$ cat src/rtl/block_ram_arbiter.sv
// ---------------------------------------------------------------------------
// block_ram_arbiter
//
// Purpose:
//   Shares one single-port block RAM between two requesters (port 0, port 1).
//   Arbitration is round-robin, with an optional lock that lets one port keep
//   the RAM for back-to-back bursts. The RAM's one-cycle read latency is
//   tracked so that each response goes back to the port that issued it.
//
// Ports:
//   i_clk         clock, all state changes on the rising edge
//   i_rst         asynchronous active-high reset
//   i_p_req[i]    port i requests an access this cycle
//   i_p_lock[i]   port i wants to keep the grant after this access
//   i_p_we[i]     port i per-byte write enable (all zero = read)
//   i_p_addr[i]   port i word address
//   i_p_wdata[i]  port i write data
//   o_p_ready[i]  port i request accepted this cycle (combinational)
//   o_p_rvalid[i] port i response, one cycle after its acceptance
//   o_p_rdata[i]  port i read data, valid while o_p_rvalid[i]
//   o_ram_we      RAM per-byte write enable
//   o_ram_addr    RAM address
//   o_ram_wdata   RAM write data
//   i_ram_rdata   RAM read data, one-cycle latency
// ---------------------------------------------------------------------------
module block_ram_arbiter #(
    parameter  int abits  = 8,
    parameter  int dbytes = 4,
    parameter  int blen   = 8,
    localparam int dbits  = dbytes * blen
) (
    input  logic              i_clk,
    input  logic              i_rst,
    input  logic [1:0]        i_p_req,
    input  logic [1:0]        i_p_lock,
    input  logic [dbytes-1:0] i_p_we    [2],
    input  logic [abits-1:0]  i_p_addr  [2],
    input  logic [dbits-1:0]  i_p_wdata [2],
    output logic [1:0]        o_p_ready,
    output logic [1:0]        o_p_rvalid,
    output logic [dbits-1:0]  o_p_rdata [2],
    output logic [dbytes-1:0] o_ram_we,
    output logic [abits-1:0]  o_ram_addr,
    output logic [dbits-1:0]  o_ram_wdata,
    input  logic [dbits-1:0]  i_ram_rdata
);

    typedef enum logic [1:0] {
        IDLE  = 2'd0,
        LOCK0 = 2'd1,
        LOCK1 = 2'd2
    } state_t;

    state_t r_state;
    logic   r_prio;
    logic   r_rsp_v;
    logic   r_rsp_id;

    state_t w_state_next;
    logic   w_prio_next;
    logic   w_grant_v;
    logic   w_grant_id;
    logic   w_sel;

    // Next-state, priority update and grant decision.
    always_comb begin
        w_state_next = r_state;
        w_prio_next  = r_prio;
        w_grant_v    = 1'b0;
        w_grant_id   = 1'b0;

        case (r_state)
            IDLE: begin
                if (i_p_req == 2'b11) begin
                    // Contention: the priority port wins and loses priority.
                    w_grant_v   = 1'b1;
                    w_grant_id  = r_prio;
                    w_prio_next = ~r_prio;
                end else if (i_p_req[0]) begin
                    w_grant_v  = 1'b1;
                    w_grant_id = 1'b0;
                end else if (i_p_req[1]) begin
                    w_grant_v  = 1'b1;
                    w_grant_id = 1'b1;
                end
                if (w_grant_v && i_p_lock[w_grant_id]) begin
                    w_state_next = w_grant_id ? LOCK1 : LOCK0;
                end
            end
            LOCK0: begin
                // The owner keeps the RAM; idle cycles do not release it.
                if (i_p_req[0]) begin
                    w_grant_v  = 1'b1;
                    w_grant_id = 1'b0;
                    if (!i_p_lock[0]) begin
                        w_state_next = IDLE;
                        w_prio_next  = 1'b1;
                    end
                end
            end
            LOCK1: begin
                if (i_p_req[1]) begin
                    w_grant_v  = 1'b1;
                    w_grant_id = 1'b1;
                    if (!i_p_lock[1]) begin
                        w_state_next = IDLE;
                        w_prio_next  = 1'b0;
                    end
                end
            end
            default: begin
                w_state_next = IDLE;
            end
        endcase

        // No transfer may be accepted while reset is held.
        if (i_rst) begin
            w_grant_v = 1'b0;
        end
    end

    always_ff @(posedge i_clk or posedge i_rst) begin
        if (i_rst) begin
            r_state  <= IDLE;
            r_prio   <= 1'b0;
            r_rsp_v  <= 1'b0;
            r_rsp_id <= 1'b0;
        end else begin
            r_state <= w_state_next;
            r_prio  <= w_prio_next;
            r_rsp_v <= w_grant_v;
            if (w_grant_v) begin
                r_rsp_id <= w_grant_id;
            end
        end
    end

    // RAM mux: with no grant the port-0 address/data pass through but the
    // write enable is forced off.
    assign w_sel       = w_grant_v & w_grant_id;
    assign o_ram_we    = w_grant_v ? i_p_we[w_grant_id] : '0;
    assign o_ram_addr  = i_p_addr[w_sel];
    assign o_ram_wdata = i_p_wdata[w_sel];

    genvar gi;
    generate
        for (gi = 0; gi < 2; gi++) begin : g_port
            assign o_p_ready[gi]  = w_grant_v && (w_grant_id == 1'(gi));
            assign o_p_rvalid[gi] = r_rsp_v && (r_rsp_id == 1'(gi));
            assign o_p_rdata[gi]  = i_ram_rdata;
        end
    endgenerate

endmodule
$ cat config.mk
export PLATFORM = asap7
export DESIGN_NAME = block_ram_arbiter
export DESIGN_NICKNAME = d
export VERILOG_FILES = /design/src/rtl/block_ram_arbiter.sv
export SDC_FILE = /design/constraint.sdc
export NUM_CORES = 1
export LEC_CHECK = 0
export BUFFER_PORTS_ARGS = -buffer_cell BUFx2_ASAP7_75t_R
export CAP_MARGIN = 25
export CORE_MARGIN = 0.5
export CORE_UTILIZATION = 35
export CORNER = TC
export CTS_CLUSTER_SIZE = 16
export DETAILED_ROUTE_END_ITERATION = 6
export GPL_TIMING_DRIVEN = 0
export PLACE_DENSITY_LB_ADDON = 0.12
export SLEW_MARGIN = 20
export SYNTH_ARGS = -nofsm -noshare
export SYNTH_HDL_FRONTEND = slang
export SYNTH_SLANG_ARGS = --single-unit
$ cat constraint.sdc
# times in ps, capacitances in fF
create_clock -name i_clk -period 300 [get_ports i_clk]
set_input_delay 15 -clock i_clk [delete_from_list [all_inputs] [get_ports i_clk]]
set_output_delay 15 -clock i_clk [all_outputs]
set_load 5 [all_outputs]
$ cat asap7_excerpts/config.mk
# Some lines of asap7/config.mk
# A value set with ?= is a default, which the design's own settings replace.
export DONT_USE_CELLS          = *x1p*_ASAP7* *xp*_ASAP7*
export DONT_USE_CELLS          += SDF* ICG*
export IO_PLACER_H             ?= M4
export IO_PLACER_V             ?= M5
export PLACE_DENSITY ?= 0.60
export MIN_ROUTING_LAYER       ?= M2
export MIN_CLK_ROUTING_LAYER   ?= M4
export MAX_ROUTING_LAYER       ?= M7
$ cat asap7_excerpts/tech.lef
# Some lines of asap7/lef/asap7_tech_1x_201209.lef
LAYER M2
  TYPE ROUTING ;
  DIRECTION HORIZONTAL ;
  WIDTH 0.018 ;
  PITCH 0.045 0.036 ;
END M2
LAYER M3
  TYPE ROUTING ;
  DIRECTION VERTICAL ;
  PITCH 0.036 ;
  WIDTH 0.018 ;
END M3
LAYER M4
  TYPE ROUTING ;
  DIRECTION HORIZONTAL ;
  PITCH 0.048 ;
  WIDTH 0.024 ;
END M4
LAYER M5
  TYPE ROUTING ;
  DIRECTION VERTICAL ;
  PITCH 0.048 ;
  WIDTH 0.024 ;
END M5
LAYER M6
  TYPE ROUTING ;
  DIRECTION HORIZONTAL ;
  PITCH 0.064 ;
  WIDTH 0.032 ;
END M6
LAYER M7
  TYPE ROUTING ;
  DIRECTION VERTICAL ;
  PITCH 0.064 ;
  WIDTH 0.032 ;
  TYPE ROUTING ;
  DIRECTION VERTICAL ;
END M7
# Some lines of asap7/lef/asap7sc7p5t_28_R_1x_220121a.lef
SITE asap7sc7p5t
  CLASS CORE ;
  SIZE 0.054 BY 0.270 ;
END asap7sc7p5t
$ cat asap7_excerpts/setRC.tcl
# Some lines of asap7/setRC.tcl
# Resistance in kohm and capacitance in fF, per um of wire. Final timing uses extracted values instead.
set_layer_rc -layer M2 -resistance 4.62311E-02 -capacitance 1.84542E-01
set_layer_rc -layer M3 -resistance 3.63251E-02 -capacitance 1.53955E-01
set_layer_rc -layer M4 -resistance 2.03083E-02 -capacitance 1.89434E-01
set_layer_rc -layer M5 -resistance 1.93005E-02 -capacitance 1.71593E-01
set_layer_rc -layer M6 -resistance 1.18619E-02 -capacitance 1.76146E-01
set_layer_rc -layer M7 -resistance 1.25311E-02 -capacitance 1.47030E-01
set_wire_rc -signal -resistance 3.23151E-02 -capacitance 1.73323E-01
set_wire_rc -clock -resistance 5.13971E-02 -capacitance 1.44549E-01
$ cat asap7_excerpts/cells.lib
/* An excerpt, not the whole library; the values are those that the flow read. It holds, for a
   selection of cell families, the type with the most total area after synthesis of run 1. It also
   covers part of the worst setup path after synthesis of run 1. Some of that path's arcs have their
   delay table, with only the index points near the path's slews and loads. Where several tables fit
   an arc's edges, the slowest sets its delay; tables that set no delay on this path are left out.
   The other tables are samples, cut to their first index points. Units and nominal conditions, the
   same in each file, are given once. Everything else is left out. */
/* asap7/lib/NLDM/asap7sc7p5t_AO_RVT_TT_nldm_211120.lib.gz */
library (asap7sc7p5t_AO_RVT_TT_nldm_211120) {
  delay_model : table_lookup;
  capacitive_load_unit (1,ff);
  leakage_power_unit : "1pW";
  time_unit : "1ps";
  voltage_unit : "1V";
  input_threshold_pct_fall : 50;
  input_threshold_pct_rise : 50;
  nom_temperature : 25;
  nom_voltage : 0.7;
  output_threshold_pct_fall : 50;
  output_threshold_pct_rise : 50;
  slew_lower_threshold_pct_fall : 10;
  slew_lower_threshold_pct_rise : 10;
  slew_upper_threshold_pct_fall : 90;
  slew_upper_threshold_pct_rise : 90;
  operating_conditions (PVT_0P7V_25C) {
    process : 1;
    temperature : 25;
    voltage : 0.7;
  }
  lu_table_template (delay_template_7x7_x1) {
    variable_1 : input_net_transition;
    variable_2 : total_output_net_capacitance;
  }
  cell (AO21x2_ASAP7_75t_R) {
    area : 0.10206;
    leakage_power () {
      value : 173.034;
    }
    pin (Y) {
      direction : output;
      function : "(A1 * A2) + (B)";
      timing () {
        related_pin : "B";
        timing_sense : positive_unate;
        timing_type : combinational;
        when : "(!A1 * A2)";
        cell_rise (delay_template_7x7_x1) {
          index_1 ("5, 10");
          index_2 ("1.44, 2.88, 5.76, 11.52");
          values ( \
            "15.6328, 18.9114, 24.8906, 36.4369", \
            "17.4474, 20.7418, 26.7015, 38.2107" \
          );
        }
      }
    }
    pin (A1) {
      direction : input;
      capacitance : 0.556339;
    }
    pin (A2) {
      direction : input;
      capacitance : 0.5718;
    }
    pin (B) {
      direction : input;
      capacitance : 0.572446;
    }
  }
}
/* asap7/lib/NLDM/asap7sc7p5t_INVBUF_RVT_TT_nldm_220122.lib.gz */
library (asap7sc7p5t_INVBUF_RVT_TT_nldm_211120) {
  lu_table_template (delay_template_7x7_x1) {
    variable_1 : input_net_transition;
    variable_2 : total_output_net_capacitance;
  }
  power_lut_template (power_template_7x7_x1) {
    variable_1 : input_transition_time;
    variable_2 : total_output_net_capacitance;
  }
  cell (BUFx12f_ASAP7_75t_R) {
    area : 0.26244;
    pin (Y) {
      direction : output;
      function : "A";
      timing () {
        related_pin : "A";
        timing_sense : positive_unate;
        timing_type : combinational;
        cell_fall (delay_template_7x7_x1) {
          index_1 ("5, 10, 20");
          index_2 ("5.76, 11.52");
          values ( \
            "16.2531, 18.6136", \
            "18.1214, 20.4883", \
            "21.6225, 23.9807" \
          );
        }
      }
    }
    pin (A) {
      direction : input;
      capacitance : 2.34288;
    }
  }
  cell (BUFx2_ASAP7_75t_R) {
    area : 0.0729;
    leakage_power () {
      value : 136.426;
    }
    pin (Y) {
      direction : output;
      function : "A";
      internal_power () {
        related_pin : "A";
        rise_power (power_template_7x7_x1) {
          index_1 ("5, 10");
          index_2 ("1.44, 2.88");
          values ( \
            "0.173793, 0.182104", \
            "0.170148, 0.177769" \
          );
        }
      }
    }
    pin (A) {
      direction : input;
      capacitance : 0.534279;
    }
  }
  cell (INVx11_ASAP7_75t_R) {
    area : 0.18954;
    pin (Y) {
      direction : output;
      function : "!A";
      timing () {
        related_pin : "A";
        timing_sense : negative_unate;
        timing_type : combinational;
        cell_rise (delay_template_7x7_x1) {
          index_1 ("10, 20");
          index_2 ("5.76, 11.52");
          values ( \
            "8.10634, 10.4475", \
            "10.5356, 13.6835" \
          );
        }
      }
    }
    pin (A) {
      direction : input;
      capacitance : 6.33283;
    }
  }
}
/* asap7/lib/NLDM/asap7sc7p5t_OA_RVT_TT_nldm_211120.lib.gz */
library (asap7sc7p5t_OA_RVT_TT_nldm_211120) {
  cell (OA211x2_ASAP7_75t_R) {
    area : 0.11664;
    leakage_power () {
      value : 158.446;
    }
    pin (Y) {
      direction : output;
      function : "(A1 * B * C) + (A2 * B * C)";
    }
    pin (A1) {
      direction : input;
      capacitance : 0.488092;
    }
    pin (A2) {
      direction : input;
      capacitance : 0.516908;
    }
    pin (B) {
      direction : input;
      capacitance : 0.393812;
    }
    pin (C) {
      direction : input;
      capacitance : 0.404454;
    }
  }
}
/* asap7/lib/NLDM/asap7sc7p5t_SEQ_RVT_TT_nldm_220123.lib */
library (asap7sc7p5t_SEQ_RVT_TT_nldm_220123) {
  lu_table_template (delay_template_7x7) {
    variable_1 : input_net_transition;
    variable_2 : total_output_net_capacitance;
  }
  cell (DFFASRHQNx1_ASAP7_75t_R) {
    area : 0.37908;
    leakage_power () {
      value : 288.555;
    }
    pin (QN) {
      direction : output;
      function : "IQN";
      timing () {
        related_pin : "CLK";
        timing_sense : non_unate;
        timing_type : rising_edge;
        cell_fall (delay_template_7x7) {
          index_1 ("5, 10, 20");
          index_2 ("2.88, 5.76, 11.52");
          values ( \
            "67.2161, 80.6453, 102.26", \
            "68.9454, 82.3745, 103.994", \
            "72.3062, 85.7377, 107.359" \
          );
        }
      }
    }
    pin (CLK) {
      direction : input;
      capacitance : 0.462899;
    }
    pin (D) {
      direction : input;
      capacitance : 0.561679;
    }
    pin (RESETN) {
      direction : input;
      capacitance : 0.73979;
    }
    pin (SETN) {
      direction : input;
      capacitance : 1.07945;
    }
    ff (IQN,IQNN) {
      clear : "!SETN";
      clocked_on : "CLK";
      next_state : "!D";
      preset : "!RESETN";
    }
  }
}
/* asap7/lib/NLDM/asap7sc7p5t_SIMPLE_RVT_TT_nldm_211120.lib.gz */
library (asap7sc7p5t_SIMPLE_RVT_TT_nldm_211120) {
  lu_table_template (delay_template_7x7_x1) {
    variable_1 : input_net_transition;
    variable_2 : total_output_net_capacitance;
  }
  power_lut_template (power_template_7x7_x1) {
    variable_1 : input_transition_time;
    variable_2 : total_output_net_capacitance;
  }
  cell (AND2x4_ASAP7_75t_R) {
    area : 0.1458;
    leakage_power () {
      value : 299.573;
    }
    pin (Y) {
      direction : output;
      function : "(A * B)";
      timing () {
        related_pin : "B";
        timing_sense : positive_unate;
        timing_type : combinational;
        cell_rise (delay_template_7x7_x1) {
          index_1 ("5, 10, 20");
          index_2 ("2.88, 5.76");
          values ( \
            "18.6756, 22.2682", \
            "20.1789, 23.7591", \
            "23.3771, 26.9482" \
          );
        }
      }
      internal_power () {
        related_pin : "B";
        rise_power (power_template_7x7_x1) {
          index_1 ("5, 10");
          index_2 ("2.88, 5.76, 11.52");
          values ( \
            "0.333904, 0.34999, 0.365397", \
            "0.326524, 0.341616, 0.357145" \
          );
        }
      }
    }
    pin (A) {
      direction : input;
      capacitance : 1.02282;
    }
    pin (B) {
      direction : input;
      capacitance : 0.986417;
    }
  }
  cell (NAND3x2_ASAP7_75t_R) {
    area : 0.2916;
    pin (Y) {
      direction : output;
      function : "(!A) + (!B) + (!C)";
      timing () {
        related_pin : "C";
        timing_sense : negative_unate;
        timing_type : combinational;
        cell_rise (delay_template_7x7_x1) {
          index_1 ("40, 80");
          index_2 ("1.44, 2.88, 5.76");
          values ( \
            "26.763, 30.3928, 36.5125", \
            "37.1253, 41.7098, 49.9262" \
          );
        }
      }
    }
    pin (A) {
      direction : input;
      capacitance : 2.64384;
    }
    pin (B) {
      direction : input;
      capacitance : 2.58437;
    }
    pin (C) {
      direction : input;
      capacitance : 2.38467;
    }
  }
  cell (OR2x6_ASAP7_75t_R) {
    area : 0.17496;
    pin (Y) {
      direction : output;
      function : "(A) + (B)";
      timing () {
        related_pin : "B";
        timing_sense : positive_unate;
        timing_type : combinational;
        cell_fall (delay_template_7x7_x1) {
          index_1 ("20, 40");
          index_2 ("2.88, 5.76");
          values ( \
            "29.7347, 32.5773", \
            "34.6605, 37.5154" \
          );
        }
      }
    }
    pin (A) {
      direction : input;
      capacitance : 1.01676;
    }
    pin (B) {
      direction : input;
      capacitance : 1.00292;
    }
  }
}
=== Cells and area after synthesis of run 1, for the excerpt's cell types ===
{| class="wikitable"
|+ Instances and area
! cell type !! number !! area of all instances (um^2)
|-
| AND2x4 || 40 || 5.832
|-
| BUFx2 || 70 || 5.103
|-
| AO21x2 || 39 || 3.980
|-
| DFFASRHQNx1 || 5 || 1.895
|-
| BUFx12f || 5 || 1.312
|-
| OA211x2 || 5 || 0.583
|-
| NAND3x2 || 1 || 0.292
|-
| INVx11 || 1 || 0.190
|-
| OR2x6 || 1 || 0.175
|-
| other types (14) || 41 || 3.689
|-
| total || 208 || 23.051
|}

=== Worst setup path after synthesis of run 1, arc by arc ===
Ideal clock, no wire load.

* Path kind: reg-to-output
* Launch clock arrival: 0.0 ps

{| class="wikitable"
|+ Arcs
! cell type !! pins !! edges !! input transition (ps) !! load capacitance (fF) !! cell delay (ps) !! output arrival (ps)
|-
| DFFASRHQNx1 || CLK->QN || rise->fall || 0.0 || 5.14 || 76.0 || 76.0
|-
| NAND3x2 || C->Y || fall->rise || 52.5 || 4.25 || 37.1 || 113.2
|-
| NAND2x2 || B->Y || rise->fall || 40.0 || 3.63 || 18.7 || 131.9
|-
| OR2x6 || B->Y || fall->fall || 22.0 || 2.34 || 29.7 || 161.6
|-
| BUFx12f || A->Y || fall->fall || 10.7 || 9.03 || 19.7 || 181.3
|-
| INVx11 || A->Y || fall->rise || 10.6 || 9.90 || 10.0 || 191.3
|-
| BUFx12f || A->Y || rise->rise || 11.8 || 9.85 || 19.4 || 210.6
|-
| AND2x4 || B->Y || rise->rise || 12.7 || 0.57 || 18.2 || 228.8
|-
| AO21x2 || B->Y || rise->rise || 6.7 || 5.00 || 23.9 || 252.7
|}

* Arrival: 252.7 ps
* Data required time: 285.0 ps
* Path slack: 32.3 ps

==> flow_summary_export.csv, run 1 <==
group,metric,value,unit
outcome,status,"completed",
cells_and_area,nets,562,
critical_path,cp_data_required_time,285,ps
route,route.m4.wl,119,microns
sta,hold_viol,0,
route,vias,2702,
clock_tree,clock_path_buffers,2,
placement,numPortBuffers,205,
synthesis,ys_types,23,
placement,dpl.hpwl,619,microns
synthesis,syn_avg_cell_area,0.111,sq um
die,die-area,83.1,sq um
clock_tree,numCtsBuffers,3,
critical_path,crit_path_start_kind,"flop",
cells_and_area,multi_input_area,14.2,sq um
critical_path,cp.arrival,282,ps
clock_tree,cts.htree.levels,1,
synthesis,ys_ff_latch,5,
sta,period_share,0.989,
route,final_antenna_net_count,0,
critical_path,crit_fanout,7,
sta,worst_pin_slew,49.7,ps
route,drt_iter0_drc,18,
cells_and_area,final_common_cell,"BUFx2",
synthesis,synth-seq-area-share,0.0822,
die,core_area,63.0,sq um
sta,tns,0,ps
route,wl_per_cell,1.53,microns
route,m3_length,330,microns
clock_tree,cts_tree,"done",
clock_tree,clock_latency,35,ps
sta,clock.fmax,3370,MHz
cells_and_area,seq_area,1.90,sq um
pwr,p_total,510,uW
worst_hold_path,min_path_type,"input port to asynchronous set/reset pin",
sta,finalMaxSlewViolations,0,
cells_and_area,area_delta_synth_final,94.5,%
route,wl_m2,200,microns
pwr,power_density,11400,nW/um^2
synthesis,synth_top_area_share,0.253,
critical_path,setup.worst_path.end_class,"output port",
sta,skew,1.45,ps
flow_run,cap_violations,0,
sta,max_slew_margin,0.845,
cells_and_area,nFillCells,336,
synthesis,synth_top_cell_by_area,"AND2x4",
global_routing,grt_max_degree,11,
placement,gp_congestion,0.573,
die,dieWidth,9.12,microns
die,dieHeight,9.12,microns
critical_path,critPathKind,"flop to output port",
cells_and_area,most-common-layout-cells,"BUFx2, AND2x4, AO21x2, BUFx6f, BUFx3",
synthesis,synthesis.instances,208,
route,wl,754,microns
die,rows,29,
global_routing,grt_pass1_vias,2587,
pwr,leakage,0.0497,uW
sta,grt_setup_unrepaired,"yes",
clock_tree,cts-root-buf,"BUFx2",
global_routing,grt_first_pass_wirelength,999,microns
sta,setup_violations,0,
global_routing,grtUsageTotal,0.0940,
die,start_util,0.366,
synthesis,yosysWarnings,1,
global_routing,overflow,0,
sta,period_needed,297,ps
route,drt_first_pass_iters,2,
clock_tree,path_clk_slew,12,ps
cells_and_area,drive_above_1_share,0.922,
cells_and_area,n_antenna_cell,0,
route,routed_via_density,5.48,
synthesis,synth_area,23.1,sq um
route,route.detailed.drc,0,
pwr,ir_worst_vdd,0.00233,V
die,io_pins,238,
synthesis,synth_area_leaders,"AND2x4, BUFx2, AO21x2",
clock_tree,clock_sinks,5,
[metrics by stage]
stage | hold slack, ps | area, sq um | setup WS (ps) | instances | util
final | 7.50 | 44.8 | 3.15 | 493 | 0.712
after global routing | 8.41 | 44.8 | -5.45 | 493 | 0.712
after CTS | 6.82 | 41.7 | 0.00172 | 487 | 0.661
after detailed placement | 27.8 | 39.9 | 0.438 | 475 | 0.633
after global placement | 27.3 | 39.9 | 0.179 | 475 | 0.633
after floorplan | 5.97 | 23.2 | 32.3 | 212 | -
[final timing paths]
check	startpoint	endpoint	slack (ps)	depth (start not counted)
setup / recovery	r_prio$_DFFE_PP0P_	o_ram_wdata[13]	3	8
hold / removal	i_rst	r_prio$_DFFE_PP0P_	8	3
setup reg to reg	r_state[0]$_DFFE_PP0P_	r_state[1]$_DFFE_PP0P_	74	6
hold reg to reg	r_rsp_id$_DFFE_PP0P_	r_rsp_id$_DFFE_PP0P_	60	1
max in group asynchronous	i_rst	r_state[0]$_DFFE_PP0P_	279	3
min in group i_clk	i_p_lock[0]	r_prio$_DFFE_PP0P_	17	3
[critical path, cell delays in order, from the launching register on]
cell,delay (ps)
DFFASRHQNx1,72
NAND3x2,31
NAND2x2,12
OR2x6,37
INVx13,15
BUFx12f,19
AND2x4,18
AO21x2,17
BUFx6f,19
[registers in the layout, summed over array words and instances (netlist names)]
register	count
r_prio	1
r_rsp_v	1
r_rsp_id	1
r_state	2
[synthesized netlist by cell type, drive strengths merged]
master,number
OR3,1
BUF,75
NAND2,1
AND3,4
AO21,44
TIEHI,1
OA21,5
OA211,5
AND4,2
AOI211,2
OR2,1
DFFASRHQN,5
INV,9
NAND3,1
AND5,1
NOR2,1
AND2,48
NOR3,1
OAI21,1
[cells by family (layout without fill, tap and decap cells)]
logic type / Yosys count / after routing / share of synthesized area
other cells: 1 / 5 / 0.00190
flops: 5 / 5 / 0.0822
compound gates: 57 / 57 / 0.259
simple gates: 61 / 61 / 0.355
buf+inv: 84 / 307 / 0.302
[metal layers]
layer,part of all wire,track usage,up-vias
M4,0.16,0.0427,155
M2,0.27,0.169,1194
M3,0.44,0.184,289
M1,-,-,1064
M5,0.14,0.0660,0
M6,0,0,0
M7,0,0,-
[final cells by class]
type	count	share of cell area
Buffer	74	0.138
Timing Repair inverter	1	0.00325
Timing Repair Buffer	219	0.439
Inverter	9	0.0127
Tie cell	5	0.00488
Tap cell	58	0.0377
Multi-Input combinational cell	118	0.316
Sequential cell	5	0.0423
Clock buffer	4	0.00650
[repair_timing]
item / 4_1_cts / 5_1_grt
setup endpoints to repair: 41 / 39
pin swaps: 3 / 4
hold buffers: 1 / 0
gates resized for setup: 48 / 85
setup buffers: 7 / 2
gates cloned: 0 / 5
endpoints found under the hold margin: 5 / 0
[power breakdown]
group / switching, uW / total (uW) / internal, uW
Sequential: 9.63 / 39.5 / 29.9
Combinational: 205 / 449 / 244
Clock: 7.76 / 21.1 / 13.3
Total: 223 / 510 / 287
No activity file was read; power rests on OpenSTA's default activity.
==> run 2, diff against run 1 <==
Settings changed: ABC_CLOCK_PERIOD_IN_PS set to 300, CORE_ASPECT_RATIO set to 1.75, CTS_BUF_LIST set to BUFx2_ASAP7_75t_R.
==> run 2 against run 1 <==
  * Flip-flop and latch count unchanged
  * Via count increased by 1.0%
  * Utilization decreased by 0.47 points
  * Sequential share of layout area about the same
  * Critical endpoint is now o_ram_wdata[0]
  * Non-clock buffer count decreased by 3
  * Register-to-register slack got worse by 14 ps
  * Largest power group unchanged
  * Critical path type unchanged
==> flow_summary_export.csv, run 2 (same netlist as run 1, synthesis figures left out) <==
group,metric,value,unit
outcome,status,"completed",
placement,gp_congestion,0.568,
critical_path,crit_path_start_kind,"flop",
cells_and_area,most-common-layout-cells,"BUFx2, AND2x4, BUFx6f",
clock_tree,cts.htree.levels,1,
worst_hold_path,min_path_type,"input port to asynchronous set/reset pin",
clock_tree,path_clk_slew,12,ps
die,io_pins,238,
cells_and_area,seq_area,1.90,sq um
global_routing,grt_pass1_vias,2763,
clock_tree,cts_tree,"done",
clock_tree,numCtsBuffers,3,
critical_path,critPathSlowestCell,"DFFASRHQNx1",
critical_path,reg2reg_to,"r_state[1]$_DFFE_PP0P_",
sta,hold_ws,7.03,ps
sta,skew,1.58,ps
clock_tree,clock_latency,35,ps
pwr,power_density,11200,nW/um^2
flow_run,cap_violations,0,
cells_and_area,layout.cells.non_filler,510,
critical_path,cp_data_required_time,285,ps
placement,dpl.cell_count,495,
die,rows,39,
sta,layout_setup_ws,5.04,ps
placement,numPortBuffers,205,
clock_tree,clock_path_buffers,2,
route,wl,789,microns
die,dieHeight,11.7,microns
die,dieWidth,7.13,microns
die,start_util,0.362,
clock_tree,clock_sinks,5,
sta,clock.fmax,3390,MHz
sta,finalMaxSlewViolations,0,
route,routed_via_density,5.35,
sta,grt_setup_unrepaired,"yes",
global_routing,grtUsageTotal,0.106,
clock_tree,cts-root-buf,"BUFx2",
critical_path,cp.arrival,280,ps
placement,post-place-ws,-0.270,ps
sta,period_needed,295,ps
route,route.detailed.drc,0,
route,wl_per_cell,1.55,microns
sta,period_share,0.983,
cells_and_area,drive_above_1_share,0.921,
cells_and_area,nFillCells,321,
route,drt_iter0_drc,25,
cells_and_area,area_delta_synth_final,95.3,%
cells_and_area,final_util,0.707,
pwr,ir_worst_vdd,0.00202,V
critical_path,setup.worst_path.end_class,"output port",
global_routing,overflow,0,
die,core_area,63.7,sq um
cells_and_area,final_common_cell,"BUFx2",
cells_and_area,largest_register_ffs,2,
placement,dpl.hpwl,647,microns
critical_path,cp_cell_sequence,"NAND3x2 > NAND2x2 > OR2x6 > INVx11 > BUFx12f > AND2x4 > AO21x2 > BUFx6f",
sta,setup_violations,0,
route,drt_first_pass_iters,4,
cells_and_area,largest-register,"r_state",
critical_path,path_buf_inv,3,
critical_path,r2r-start,"r_state[1]$_DFFE_PP0P_",
critical_path,ff2ff_path_depth,6,
sta,worst_pin_slew,48.2,ps
global_routing,grt_first_pass_wirelength,1150,microns
critical_path,ff2ff_setup_slack,60,ps
sta,hold_viol,0,
critical_path,critical-path-top-delay-family,"simple AND/OR/NAND/NOR gates",
cells_and_area,nets,559,
pwr,leakage,0.0490,uW
critical_path,slowest_delay,71,ps
pwr,p_total,502,uW
cells_and_area,n_antenna_cell,0,
global_routing,grt_max_degree,11,
die,die-area,83.7,sq um
sta,max_slew_margin,0.849,
critical_path,crit_fanout,7,
route,final_antenna_net_count,0,
cells_and_area,multi_input_area,14.2,sq um
route,vias,2729,
critical_path,critPathKind,"flop to output port",
-- run 2: cell count changes in the layout (fill, tap and decap cells not counted) --
cell	change
BUFx6f	+1
BUFx2	-1
INVx11	+1
BUFx12f	-1
BUFx3	-2
INVx13	-1
-- run 2: layout make-up --
cell class | instances | area share
Timing Repair Buffer | 217 | 0.431
Multi-Input combinational cell | 118 | 0.314
Buffer | 73 | 0.135
Tap cell | 78 | 0.0505
Sequential cell | 5 | 0.0421
Inverter | 9 | 0.0120
Clock buffer | 4 | 0.00648
Tie cell | 5 | 0.00486
Timing Repair inverter | 1 | 0.00324
-- run 2: worst reg2reg max path: cells and delay by family (launching register included) --
kind,cells,stage delay [ps]
buffers and inverters,3,67
flip-flops,1,71
AO/OA/AOI/OAI,3,85
-- run 2: worst max-delay path by stage --
| stage | start | slack (ps) | end | depth (start not counted) |
|---|---|---|---|---|
| after floorplan | r_prio$_DFFE_PP0P_ | 32 | o_ram_addr[0] | 8 |
| after global placement | r_prio$_DFFE_PP0P_ | 1 | o_ram_wdata[29] | 9 |
| after detailed placement | r_prio$_DFFE_PP0P_ | -0.3 | o_ram_wdata[8] | 9 |
| after CTS | r_state[1]$_DFFE_PP0P_ | 0.2 | o_ram_wdata[25] | 9 |
| after global routing | r_state[1]$_DFFE_PP0P_ | -4 | o_ram_wdata[5] | 8 |
| final | r_prio$_DFFE_PP0P_ | 5 | o_ram_wdata[0] | 8 |
-- run 2: where the power goes --
part | switching, uW | leakage [uW] | internal [uW]
Sequential | 9.22 | 0.000838 | 29.9
Clock | 7.66 | 0.000273 | 13.3
Combinational | 205 | 0.0479 | 237
-- run 2: routing by layer --
| layer | GRT usage | vias up | wire length, microns |
|---|---|---|---|
| M1 | - | 1058 | - |
| M5 | 0.0608 | 0 | 96 |
| M7 | 0 | - | 0 |
| M2 | 0.202 | 1241 | 245 |
| M3 | 0.213 | 300 | 342 |
| M4 | 0.0449 | 130 | 106 |
| M6 | 0 | 0 | 0 |
-- run 2: through the flow --
stage                     instance area [sq um]  TNS [ps]
after floorplan                            23.2         0
after global placement                     40.4         0
after detailed placement                   40.4    -0.357
after CTS                                  44.2         0
after global routing                       45.0     -47.6
final                                      45.0         0
-- run 2: timing repair --
item                       4_1_cts  5_1_grt
resized for setup              117       16
hold buffers                     1        0
gates cloned                     0        5
setup buffers                    6        1
hold endpoints to repair         5        0
setup endpoints to repair       41       40
pin swaps                        5        7
==> run 3, diff against run 2 <==
Settings changed: REMOVE_ABC_BUFFERS set to 1.
==> run 3 against run 2 <==
  * The flow now finishes with violations (negative setup slack)
  * Clock power about the same
  * Cell count decreased by 27%
  * Cell area down 26%
  * Power down 17%
  * First-iteration DRC count is 40% lower
  * Non-clock buffer count down 141
  * Flip-flop and latch count is the same
  * Register-to-register slack improved by 11 ps
  * Critical path depth is 1 lower
  * Sequential power up 2%
  * Utilization decreased by 19 points
  * Die area unchanged
  * Critical path type unchanged
  * Highest routed layer is now M7
==> flow_summary_export.csv, run 3 (same netlist as run 1, synthesis figures left out) <==
group,metric,value,unit
cells_and_area,most-common-layout-cells,"BUFx2, AND2x4, AO21x2",
sta,clock.fmax,3280,MHz
placement,gp_congestion,0.601,
route,drt_iter0_drc,15,
critical_path,r2r-start,"r_state[1]$_DFFE_PP0P_",
critical_path,cp.arrival,290,ps
route,top_layer,"M7",
sta,max_slew_margin,0.745,
cells_and_area,area_delta_synth_final,43.7,%
worst_hold_path,min_path_type,"input port to asynchronous set/reset pin",
sta,period_needed,305,ps
die,dieHeight,11.7,microns
die,io_pins,238,
cells_and_area,final_util,0.520,
global_routing,grtUsageTotal,0.149,
pwr,ir_worst_vdd,0.00192,V
critical_path,ff2ff_setup_slack,72,ps
die,dieWidth,7.13,microns
sta,worst_pin_slew,81.6,ps
critical_path,critPathKind,"flop to output port",
sta,grt_setup_unrepaired,"yes",
critical_path,crit_start,"r_state[1]$_DFFE_PP0P_",
sta,hold_viol,0,
global_routing,overflow,0,
route,route.detailed.drc,0,
critical_path,crit_fanout,20,
global_routing,grt_max_degree,22,
clock_tree,clock_sinks,5,
route,drt_first_pass_iters,4,
cells_and_area,largest_register_ffs,2,
global_routing,grt_first_pass_wirelength,1380,microns
route,vias,2237,
sta,tns,-108,ps
critical_path,ff2ff_path_depth,5,
placement,numPortBuffers,141,
pwr,p_total,415,uW
pwr,leakage,0.0349,uW
critical_path,reg2reg_to,"r_state[1]$_DFFE_PP0P_",
clock_tree,cts_tree,"done",
cells_and_area,drive_above_1_share,0.884,
critical_path,crit_path_start_kind,"flop",
sta,layout_setup_ws,-5.19,ps
route,wl_per_cell,2.84,microns
route,routed_via_density,6.01,
die,start_util,0.362,
clock_tree,numCtsBuffers,3,
placement,dpl.hpwl,892,microns
die,die-area,83.7,sq um
clock_tree,cts.htree.levels,1,
outcome,failed_checks,"negative setup slack",
route,wl,1060,microns
pwr,power_density,12500,nW/um^2
critical_path,setup.worst_path.end_class,"output port",
placement,post-place-ws,-28.5,ps
sta,setup_violations,36,
sta,hold_ws,12.7,ps
sta,skew,1.53,ps
die,core_area,63.7,sq um
cells_and_area,largest-register,"r_state",
route,route.m4.wl,234,microns
clock_tree,clock_path_buffers,2,
route,m3_length,274,microns
clock_tree,clock_latency,36,ps
die,rows,39,
global_routing,grt_pass1_vias,2197,
cells_and_area,n_antenna_cell,0,
cells_and_area,final_common_cell,"BUFx2",
route,final_antenna_net_count,0,
outcome,status,"complete, but fails checks",
sta,finalMaxSlewViolations,0,
cells_and_area,nFillCells,395,
cells_and_area,nets,421,
critical_path,cp_data_required_time,285,ps
route,wl_m2,221,microns
flow_run,cap_violations,0,
sta,period_share,1.02,
clock_tree,cts-root-buf,"BUFx2",
clock_tree,path_clk_slew,12,ps
==> run 3: area by class of cell <==
cell class	instances	area (sq um)	share of cell area
multi-input combinational	120	14.3	0.433
tap	78	2.27	0.0687
inverter	9	0.569	0.0172
timing repair buffer	149	13.2	0.400
sequential	5	1.90	0.0572
clock buffer	4	0.292	0.00880
tie	5	0.219	0.00660
timing repair inverter	2	0.306	0.00924
==> run 3: where the power goes <==
part	switching (uW)	total (uW)	internal, uW
sequential	10.2	40.0	29.9
clock	7.94	21.3	13.3
combinational	172	354	181
total	190	415	224
==> run 3: per-layer routing <==
metal  up-vias  GRT usage
M7           -     0.0919
M4         196      0.158
M1         784          -
M3         238      0.164
M2         956      0.193
M5          41      0.185
M6          22     0.0339
==> run 3: worst max path at each step <==
stage / endpoint / slack, ps
after floorplan: o_ram_wdata[31] / 8
after global placement: o_ram_wdata[22] / -29
after detailed placement: o_ram_wdata[22] / -28
after CTS: o_ram_wdata[31] / -3
after global routing: o_ram_wdata[12] / -13
final: o_ram_wdata[15] / -5
==> run 3: timing repair <==
item,4_1_cts,5_1_grt
endpoints found under the setup margin,41,40
hold buffers,1,0
setup buffers,6,1
resized for setup,60,42
endpoints found under the hold margin,5,0
pin swaps,3,2
cloned,3,1
==> run 3: stage by stage <==
step	instance area, sq um	instances
floorplan	16.8	137
global placement	29.4	356
detailed placement	29.4	356
CTS	31.7	370
global route	33.1	372
finish	33.1	372
==> run 3: worst max-delay path, stage by stage, from the launching register on <==
cell and delay, ps:
DFFASRHQNx1 74, NAND3x2 21, NAND2x2 23, OR2x6 39, INVx11 19, AND2x4 24
AO21x2 25, BUFx4f 22
